`src/rtl/button_event_detector.sv`:
```
// Converts a debounced button level into registered one-cycle press/release/short/long event pulses.
// Define BUTTON_EVENT_DOUBLE_PRESS_EN to add double-press detection (WAIT_GAP state, double_press_pulse).
module button_event_detector #(
    parameter bit IN_ACTIVE_LOW    = 1'b0,
    parameter int LONG_PRESS_COUNT = 12_000_000,
    parameter int DOUBLE_GAP_COUNT = 3_000_000
) (
    input  logic sys_clk,
    input  logic rst,
    input  logic in_sig,
    output logic btn_held,
    output logic press_pulse,
    output logic release_pulse,
    output logic short_press_pulse,
    output logic long_press_pulse,
    output logic double_press_pulse
);

    localparam int CNT_MAX = (LONG_PRESS_COUNT > DOUBLE_GAP_COUNT) ? LONG_PRESS_COUNT : DOUBLE_GAP_COUNT;
    localparam int CNT_W   = $clog2(CNT_MAX + 1);
    localparam logic [CNT_W-1:0] LONG_LAST = CNT_W'(LONG_PRESS_COUNT - 1);

`ifdef BUTTON_EVENT_DOUBLE_PRESS_EN
    localparam logic [CNT_W-1:0] GAP_LAST = CNT_W'(DOUBLE_GAP_COUNT - 1);

    typedef enum logic [1:0] {
        IDLE,
        PRESSED,
        LONG_HELD,
        WAIT_GAP
    } state_t;
`else
    typedef enum logic [1:0] {
        IDLE,
        PRESSED,
        LONG_HELD
    } state_t;
`endif

    state_t            state_q, state_d;
    logic [CNT_W-1:0]  cnt_q, cnt_d;
    logic              in_q, in_d;
    logic              prev_act_q, prev_act_d;
    logic              btn_held_q, btn_held_d;
    logic              press_pulse_q, press_pulse_d;
    logic              release_pulse_q, release_pulse_d;
    logic              short_pulse_q, short_pulse_d;
    logic              long_pulse_q, long_pulse_d;
`ifdef BUTTON_EVENT_DOUBLE_PRESS_EN
    logic              second_flag_q, second_flag_d;
    logic              double_pulse_q, double_pulse_d;
`endif

    logic act;
    logic press_edge;
    logic release_edge;

    assign act          = in_q ^ IN_ACTIVE_LOW;
    assign press_edge   = act & ~prev_act_q;
    assign release_edge = ~act & prev_act_q;

    always_comb begin
        in_d            = in_sig;
        prev_act_d      = act;
        state_d         = state_q;
        cnt_d           = cnt_q;
        press_pulse_d   = 1'b0;
        release_pulse_d = 1'b0;
        short_pulse_d   = 1'b0;
        long_pulse_d    = 1'b0;
`ifdef BUTTON_EVENT_DOUBLE_PRESS_EN
        second_flag_d   = second_flag_q;
        double_pulse_d  = 1'b0;
`endif

        case (state_q)
            IDLE: begin
                if (press_edge) begin
                    press_pulse_d = 1'b1;
                    state_d       = PRESSED;
                    cnt_d         = '0;
                end
            end

            // A release in the same cycle the hold reaches the long threshold still counts as short.
            PRESSED: begin
                if (release_edge) begin
                    release_pulse_d = 1'b1;
                    cnt_d           = '0;
`ifdef BUTTON_EVENT_DOUBLE_PRESS_EN
                    if (second_flag_q) begin
                        double_pulse_d = 1'b1;
                        second_flag_d  = 1'b0;
                        state_d        = IDLE;
                    end else begin
                        state_d = WAIT_GAP;
                    end
`else
                    short_pulse_d = 1'b1;
                    state_d       = IDLE;
`endif
                end else if (cnt_q == LONG_LAST) begin
                    long_pulse_d = 1'b1;
                    state_d      = LONG_HELD;
                    cnt_d        = '0;
`ifdef BUTTON_EVENT_DOUBLE_PRESS_EN
                    second_flag_d = 1'b0;
`endif
                end else begin
                    cnt_d = cnt_q + CNT_W'(1);
                end
            end

            LONG_HELD: begin
                if (release_edge) begin
                    release_pulse_d = 1'b1;
                    state_d         = IDLE;
                    cnt_d           = '0;
                end
            end

`ifdef BUTTON_EVENT_DOUBLE_PRESS_EN
            // A second press landing on the final gap cycle wins, otherwise its edge would be lost.
            WAIT_GAP: begin
                if (press_edge) begin
                    press_pulse_d = 1'b1;
                    second_flag_d = 1'b1;
                    state_d       = PRESSED;
                    cnt_d         = '0;
                end else if (cnt_q == GAP_LAST) begin
                    short_pulse_d = 1'b1;
                    state_d       = IDLE;
                    cnt_d         = '0;
                end else begin
                    cnt_d = cnt_q + CNT_W'(1);
                end
            end
`endif

            default: begin
                state_d = IDLE;
                cnt_d   = '0;
            end
        endcase

        btn_held_d = (state_d == PRESSED) || (state_d == LONG_HELD);
    end

    // in_q resets to the inactive level so an idle button never looks like a press after reset.
    always_ff @(posedge sys_clk or posedge rst) begin
        if (rst) begin
            in_q            <= IN_ACTIVE_LOW;
            prev_act_q      <= 1'b0;
            state_q         <= IDLE;
            cnt_q           <= '0;
            btn_held_q      <= 1'b0;
            press_pulse_q   <= 1'b0;
            release_pulse_q <= 1'b0;
            short_pulse_q   <= 1'b0;
            long_pulse_q    <= 1'b0;
`ifdef BUTTON_EVENT_DOUBLE_PRESS_EN
            second_flag_q   <= 1'b0;
            double_pulse_q  <= 1'b0;
`endif
        end else begin
            in_q            <= in_d;
            prev_act_q      <= prev_act_d;
            state_q         <= state_d;
            cnt_q           <= cnt_d;
            btn_held_q      <= btn_held_d;
            press_pulse_q   <= press_pulse_d;
            release_pulse_q <= release_pulse_d;
            short_pulse_q   <= short_pulse_d;
            long_pulse_q    <= long_pulse_d;
`ifdef BUTTON_EVENT_DOUBLE_PRESS_EN
            second_flag_q   <= second_flag_d;
            double_pulse_q  <= double_pulse_d;
`endif
        end
    end

    assign btn_held          = btn_held_q;
    assign press_pulse       = press_pulse_q;
    assign release_pulse     = release_pulse_q;
    assign short_press_pulse = short_pulse_q;
    assign long_press_pulse  = long_pulse_q;
`ifdef BUTTON_EVENT_DOUBLE_PRESS_EN
    assign double_press_pulse = double_pulse_q;
`else
    assign double_press_pulse = 1'b0;
`endif

endmodule

```
`config.mk`:
```
export PLATFORM = asap7
export DESIGN_NAME = button_event_detector
export DESIGN_NICKNAME = d
export VERILOG_FILES = /design/src/rtl/button_event_detector.sv
export SDC_FILE = /design/constraint.sdc
export NUM_CORES = 1
export LEC_CHECK = 0
export BUFFER_PORTS_ARGS = -buffer_cell BUFx2_ASAP7_75t_R
export CAP_MARGIN = 20
export CORE_MARGIN = 1
export CORE_UTILIZATION = 55
export CORNER = WC
export DETAILED_ROUTE_END_ITERATION = 6
export PLACE_DENSITY_LB_ADDON = 0.05
export SYNTH_ARGS = -nofsm -noshare
export SYNTH_HDL_FRONTEND = slang
export SYNTH_SLANG_ARGS = --single-unit
```
`constraint.sdc`:
```
# times in ps, capacitances in fF
create_clock -name sys_clk -period 630 [get_ports sys_clk]
set_input_delay 63 -clock sys_clk [delete_from_list [all_inputs] [get_ports sys_clk]]
set_output_delay 63 -clock sys_clk [all_outputs]
set_load 0.5 [all_outputs]
```
## Word level (Yosys, flattened, before mapping)

Index checks and enable logic that the tools add are counted.

| word-level totals | value |
|---|---|
| output and inout bits | 6 |
| logic and storage cells | 43 |
| flip-flop bits (word level) | 33 |
| input port bits | 3 |

| operators by class | value |
|---|---|
| muxes and demuxes | 18 |
| bitwise gates (word level) | 4 |
| reduce and logical (&&, ||, !) cells | 4 |
| equality and inequality tests | 7 |
| add/subtract/negate cells | 1 |

Operators with widths:

| operator | number |
|---|---|
| 2-to-1 mux 24 bit | 4 |
| one-hot mux 24 bit (3 select lines) | 1 |
| adder 24 x 1 -> 24 bit (second input constant) | 1 |
| equality test 24 bit (second input constant) | 1 |
| 2-to-1 mux 1 bit | 8 |
| 2-to-1 mux 2 bit | 4 |
| one-hot mux 2 bit (3 select lines) | 1 |
| equality test 2 x 1 -> 1 bit (second input constant) | 2 |
| equality test 2 bit (second input constant) | 2 |
| != test 2 bit (second input constant) | 2 |
| AND 1 bit | 2 |
| zero test 2 bit | 1 |
| NOT 1 bit | 2 |
| AND reduction 2 bit | 1 |
| OR reduction 2 bit | 1 |
| logical OR 1 bit | 1 |

## Logic depth before layout (Yosys ltp)

Gate-level depths: netlist (run 1).

| logic depth | value |
|---|---|
| word-level depth | 6 |
| mapped depth | 9 |

## Worst setup path before layout (run 1)

Ideal clock, no wire load.

| path | value |
|---|---|
| path kind | flip-flop to flip-flop |
| start | register cnt_q[0] |
| end | register cnt_q[21] |
| required time | 619.4 ps |
| path buffers | 4 |
| period minus slack after synthesis | 495.0 ps |
| slack | 135.0 ps |
| arrival | 484.4 ps |
| library setup time | 10.6 ps |
| stages on the path, launching flop included | 10 |
| cells stage by stage | DFFASRHQNx1 BUFx6f OR4x2 OR2x2 BUFx6f OR4x1 BUFx6f OR3x1 OA211x2 BUFx6f |

| between the ends | value |
|---|---|
| longest elaborated chain between the ends | 4 |
| elaborated cells between the ends (all ways) | 5 |
| classes of those cells | add/sub (1); eq/ne (1); mux (3) |

RTL lines:

| item | line | source |
|---|---|---|
| start: declaration | 41 | `logic [CNT_W-1:0] cnt_q, cnt_d;` |
| start signal: assignment | 169 | `cnt_q <= cnt_d;` |
| adder 24 x 1 -> 24 bit / equality test 24 bit (equally long branches) | 110, 102 |  |
| 2-to-1 mux 24 bit * | 102 | `end else if (cnt_q == LONG_LAST) begin` |
| 2-to-1 mux 24 bit * | 87 | `if (release_edge) begin` |
| one-hot mux 24 bit (3 select lines) * | 76 | `case (state_q)` |

Mark *: on every way between the ends. The rest lies on a longest branch, timed or not.
A chain may end at the register's enable or synchronous reset.

## Worst setup path in the final report (run 1)

Same ends and word-level chain as after synthesis.

==> results.md, run 1 <==
* Syn Area/Cell at 0.153 um2
* Sw Ratio at 0.318
* Async SR Flop Fraction at 1.00
* Synthesized area at 26.0 um2
* Setup crit start kind: flip-flop
* Int Pwr at approximately 57 uW
* CP max-delay cell: DFFASRHQNx1
* TritonCTS Buffers at 5
* Clock latency on the worst-skew pair at 76 ps
* Clock share of power at 0.422
* Routed length on M2 at 147 um
* Dominant cell type by area after synthesis: DFFASRHQNx1
* Tmin final at 511 ps
* DRT iter0 DRCs at 25
* Worst setup path class: flip-flop to flip-flop
* Slowest stage delay, CP at about 140 ps
* Fin. max-slew vios at 0
* Part of the Yosys area used for sequential elements at 0.481
* Initial Utilization at 0.566
* DR pass1 iterations at 2
* Final WL at about 400 um
* Yosys warnings at 1
* Hold buffer count at CTS at 1
* Cell Rows at 25
* Worst Setup End Kind: flip-flop
* Unique masters post-synth at 29
* Top Layer Used: M5
* Yosys top cell area share at 0.481
* Clk sinks at 33
* Psw at around 27 uW
* WP data required at roughly 700 ps
* DRC Markers at 0
* First-pass GRT wire length at about 670 um
* Htree depth at 2
* M4 wire len at approximately 33 um
* Clock skew at 8.61 ps
* CTS tree: done
* Most frequent cell after synthesis: DFFASRHQNx1
* Tot GR Track Use at 0.0667
* Via-to-Cell Ratio at 6.30
* RSZ-0062 raised after global routing: false
* Cells along the critical path: OR4x2 > OR2x2 > OR4x1 > OR3x1 > OA211x2
* Comb power frac at 0.158
* Total gr overflow at 0
* CP bufs+invs at 0
* Tcrit/Tclk final at 0.811
* Final ANT Viol Nets at 0
* Most instantiated cells after synthesis: DFFASRHQNx1, INVx1, AND3x1, OR3x1
* Die Span Y at just under 9 um
* Fillers at ~220
* Clock-pin slew on the worst setup and hold paths at 50 ps
* Die area at 78.8 um2
* Most used DFF post-synth: DFFASRHQNx1
* CP Max Fanout at 9
* Synthesized instance count at 170
* Core Area at between 40 and 50 um2
* Share of cells above drive strength 1 at 0.289
* CTS root buf: BUFx2
* Max-Cap Viols at 0
* Vias in the first global route at 1,466
* Pre-CTS WS at about 130 ps
* Synth area leaders: DFFASRHQNx1, XOR2x2, AND3x1, OAI21x1, INVx1
* Relative slew slack at 0.329
* PD cells at approximately 2900 mW/mm2
* Leak Pwr at 268 nW
* Least-Margin Pin Slew at 215 ps
* CP top delay family: simple AND/OR/NAND/NOR gates
* P&R area growth vs syn at 11.3%
* Setup TNS at 0 ps
* Final setup vio count at 0
* Routed wire per std cell at between 1.5 and 2 um
* CTS max path bufs at 2
* Post-CTS setup buffer count at 0
* Register bit total from synthesis at 33
* Status: completed
* HP Class: input pin to flip-flop
* Fmax at 1960 MHz
* Sequential share of power at 0.419
* Largest net degree at the start of global routing at 34
* Length of routed M3 wiring at approximately 210 um
* Fin. Hold Viols at 0
* I/O Pins at 9
* Post-detail-place hpwl at roughly 280 um
* Layout Nets at about 210
* Via count at about 1.6k
* IO buf count at 7
* Final setup margin at ~120 ps
* Placer Congestion at ~0.50
* WP data arrival at about 580 ps
* Post-CTS Resized at 0
* Diodes inserted at 0
* Max IR drop VDD at around 840 uV
* Width of the die at 8.88 um
==> cells by family after synthesis <==
logic type,count (synthesis),share of synthesized area
XOR/XNOR,9,0.0555
AND/OR/NAND/NOR,64,0.237
flip-flops,33,0.481
AO/OA/AOI/OAI,27,0.132
buffers and inverters,35,0.0909
other,2,0.00337
==> through the flow <==
| stage | instances | hold slack, ps | area, um2 | util | total power, mW |
|---|---|---|---|---|---|
| after floorplan | 202 | 44.1 | 27.4 | - | 0.0495 |
| after global placement | 245 | 70.2 | 27.9 | 0.608 | 0.0492 |
| after detailed placement | 245 | 70.3 | 27.9 | 0.608 | 0.0496 |
| after CTS | 254 | 8.71 | 28.9 | 0.630 | 0.0847 |
| after global routing | 254 | 3.90 | 28.9 | 0.630 | 0.0872 |
| final | 254 | 10.1 | 28.9 | 0.630 | 0.0845 |
==> final timing paths <==
check	start	endpoint	slack, ps	cells past startpoint
max	cnt_q[0]	cnt_q[21]	119	5
min in group asynchronous	rst	cnt_q[3]	30	2
max reg2reg	cnt_q[0]	cnt_q[21]	119	5
min	in_sig	act	10	2
min reg2reg	cnt_q[0]	cnt_q[0]	109	1
max in group asynchronous	rst	cnt_q[8]	542	2
==> flip-flops by register name (all words and copies together), names as in the netlist <==
name,count
press_pulse,1
btn_held,1
short_press_pulse,1
prev_act_q,1
act,1
long_press_pulse,1
state_q,2
cnt_q,24
release_pulse,1
==> power groups by stage <==
stage / Clock, mW / Sequential [mW] / Combinational, mW
6_report: 0.0357 / 0.0354 / 0.0134
5_1_grt: 0.0373 / 0.0357 / 0.0143
4_1_cts: 0.0360 / 0.0354 / 0.0133
3_5_place_dp: 0 / 0.0364 / 0.0132
3_3_place_gp: 0 / 0.0363 / 0.0130
2_1_floorplan: 0 / 0.0352 / 0.0143
==> routing by layer <==
layer / up-vias / global-route usage
M1: 603 / -
M2: 915 / 0.147
M3: 76 / 0.139
M4: 6 / 0.0222
M5: 0 / 0.0166
M6: 0 / 0
M7: - / 0
==> cell type report <==
class                           instances  area, um2  area share
Sequential cell                        33       12.5       0.432
Timing Repair Buffer                    8      0.583      0.0202
Inverter                               21      0.933      0.0323
Multi-Input combinational cell        100       11.0       0.382
Tap cell                               50       1.46      0.0504
Clock buffer                            8      0.919      0.0318
Tie cell                               34       1.49      0.0514
==> cells in the final DEF, fill, tap and decap left out, drive strengths merged <==
cell | netlist | routed
AND3 | 12 | 12
OR5 | 5 | 5
INV | 21 | 21
AND2 | 9 | 9
BUF | 14 | 16
OA211 | 6 | 6
XOR2 | 7 | 7
AO31 | 3 | 3
AOI21 | 2 | 2
NAND3 | 1 | 1
DFFASRHQN | 33 | 33
OA31 | 1 | 1
TIEHI | 1 | 33
NOR2 | 3 | 3
AO21 | 6 | 6
OR3 | 11 | 11
OR4 | 9 | 9
OAI21 | 9 | 9
XNOR2 | 2 | 2
AND4 | 2 | 2
NOR3 | 1 | 1
TIELO | 1 | 1
NAND2 | 5 | 5
OR2 | 6 | 6
Power figures use the tool's default switching activity.
==> run 2, diff against run 1 <==
clock period = 410 ps   (was 630 ps; I/O delays follow)
==> run 2 against run 1 <==
Compared with the run above:
- the run now ends with negative setup slack unresolved
- setup slack worse by 140 ps
- design area is 15% higher
- count of clock-buffer cells in the layout fell by 1
- die area unchanged
- combinational power rose to 2.7 times the previous value
- final cell count up 20%
- critical endpoint is now cnt_q[22]
- highest routed layer unchanged
==> results.md, run 2 (synthesis gave the netlist of run 1 again) <==
* WP data arrival at 504 ps (was 582 ps)
* Clock-pin slew on the worst setup and hold paths at 45 ps (was 50 ps)
* WP data required at 478 ps (was 701 ps)
* Via count at 1,802 (was 1,600)
* Least-Margin Pin Slew at 217 ps (was 215 ps)
* R2R depth at 5 (unchanged)
* M2 Usage GRT at 0.147 (about the same)
* Final ANT Viol Nets at 0 (unchanged)
* Int Pwr at 85.8 uW (was 57.4 uW)
* Fin. max-slew vios at 0 (unchanged)
* Final setup vio count at 22 (was 0)
* Sequential share of power at 0.400 (was 0.419)
* Diodes inserted at 0 (unchanged)
* Placed Cells at 285 (was 245)
* HP Class: input pin to flip-flop (unchanged)
* Die area at 78.8 um2 (unchanged)
* Pre-CTS WS at -33.3 ps (was 128 ps)
* Area of the multi-input gates at 11.4 um2 (was 11.0 um2)
* Final setup margin at -25.5 ps (was 119 ps)
* Max-Cap Viols at 0 (unchanged)
* DR pass1 iterations at 2 (unchanged)
* Share of cells above drive strength 1 at 0.441 (was 0.289)
* Psw at 42.9 uW (was 26.8 uW)
* Worst Setup End Kind: flip-flop (unchanged)
* Finished Layout Cells at 306 (was 254)
* Cell Rows at 25 (unchanged)
* Largest net degree at the start of global routing at 34 (unchanged)
* Tcrit/Tclk final at 1.06 (was 0.811)
* Most common cell after layout, fill and taps aside: BUFx2
* R2R Setup Slk at -26 ps (was 119 ps)
* Clock skew at 6.58 ps (was 8.61 ps)
* Final WL at 455 um (was 394 um)
* Clock share of power at 0.317 (was 0.422)
* Via-to-Cell Ratio at 5.89 (was 6.30)
* Clk sinks at 33 (unchanged)
* PD cells at 3890 mW/mm2 (was 2920 mW/mm2)
* Relative slew slack at 0.323 (was 0.329)
* CTS max path bufs at 2 (unchanged)
* Die Span Y at 8.88 um (unchanged)
* Htree depth at 2 (unchanged)
* Sw Ratio at 0.332 (was 0.318)
* Regs by FF count: cnt_q: 24 flops, state_q: 2 flops (unchanged)
* Comb power frac at 0.283 (was 0.158)
* DRT iter0 DRCs at 13 (was 25)
* GRT busiest layer: M3 (was M2)
* P&R area growth vs syn at 27.5% (was 11.3%)
* CP Max Fanout at 8 (was 9)
* Initial Utilization at 0.566 (unchanged)
* Fin. Hold Viols at 0 (unchanged)
* Largest register by flop count: cnt_q (unchanged)
* Post-detail-place hpwl at 338 um (was 284 um)
* I/O Pins at 9 (unchanged)
* Fmax at 2300 MHz (was 1960 MHz)
* First-pass GRT wire length at 744 um (was 670 um)
* M3 Use GR at 0.172 (was 0.139)
* Core Area at 45.9 um2 (unchanged)
* Leak Pwr at 353 nW (was 268 nW)
* Total gr overflow at 0 (unchanged)
* DRC Markers at 0 (unchanged)
* IO buf count at 7 (unchanged)
* Final design utilization at 0.722 (was 0.630)
* Clock latency on the worst-skew pair at 74 ps (was 76 ps)
* Status: complete, but fails checks (was completed)
* Fillers at 245 (was 217)
* Setup crit start kind: flip-flop (unchanged)
* Routed wire per std cell at 1.49 um (was 1.55 um)
* Min-Delay Path Depth at 3 (was 2)
* Final Power at 129 uW (was 84.5 uW)
* CTS tree: done (unchanged)
* Vias in the first global route at 1,700 (was 1,466)
* Layout Nets at 259 (was 206)
* TritonCTS Buffers at 5 (unchanged)
* RSZ-0062 raised after global routing: true (was false)
* Max reg flops at 24 (unchanged)
* Placer Congestion at 0.517 (was 0.502)
* Most frequent cells in the layout: BUFx2, DFFASRHQNx1, TIEHIx1 (was DFFASRHQNx1, TIEHIx1, INVx1)
* Width of the die at 8.88 um (unchanged)
* CTS root buf: BUFx2 (unchanged)
* Register Area at 12.5 um2 (unchanged)
* Worst setup path class: flip-flop to flip-flop (unchanged)
* Tot GR Track Use at 0.0746 (was 0.0667)
* Failing checks: negative setup slack
* Tmin final at 436 ps (was 511 ps)
* Max IR drop VDD at 1580 uV (was 838 uV)
* M4 Usage GRT at 0.0227 (was 0.0222)
## run 2: layer usage
metal / vias up / share of wire / routed length (um)
M1: 709 / - / -
M2: 991 / 0.34 / 155
M3: 96 / 0.57 / 258
M4: 6 / 0.077 / 35
M5: 0 / 0.011 / 5
M6: 0 / 0 / 0
M7: - / 0 / 0
## run 2: power groups by stage
stage	Clock, mW	Combinational (mW)	Sequential, mW
after floorplan	0	0.0223	0.0541
after global placement	0	0.0291	0.0532
after detailed placement	0	0.0296	0.0531
after CTS	0.0413	0.0327	0.0517
after global routing	0.0437	0.0382	0.0519
final	0.0409	0.0365	0.0516
## run 2: critical path, cell delays in order, from the launching register on
cell         delay (ps)
DFFASRHQNx1         104
OR4x2                78
OR2x6                46
OR4x2                88
OR3x1                60
OA211x2              51
## run 2: final timing paths
path / startpoint / endpoint
min in group asynchronous: rst / press_pulse
max: cnt_q[3] / cnt_q[22]
min: in_sig / act
min reg2reg: cnt_q[0] / cnt_q[0]
max reg2reg: cnt_q[3] / cnt_q[22]
max in group asynchronous: rst / cnt_q[20]
## run 2: timing repair
item                       CTS  global route
hold endpoints to repair     1             0
setup buffers                6             5
cloned                       0             1
setup endpoints to repair   21            26
pin swaps                    9             9
hold buffers                 2             0
gates resized for setup      7             6
## run 2: area by class of cell
class | instances | area share
Sequential cell | 33 | 0.377
Tie cell | 34 | 0.0449
Multi-Input combinational cell | 101 | 0.344
Clock buffer | 7 | 0.0185
Inverter | 21 | 0.0281
Tap cell | 50 | 0.0440
Timing Repair Buffer | 60 | 0.143
## run 2: through the flow
step	hold WS [ps]	TNS [ps]	instance area [um2]
2_1_floorplan	22.1	-896	27.4
3_3_place_gp	47.9	-373	30.9
3_5_place_dp	48.0	-492	30.9
4_1_cts	10.9	-183	32.4
5_1_grt	8.23	-473	33.2
6_report	12.8	-296	33.2
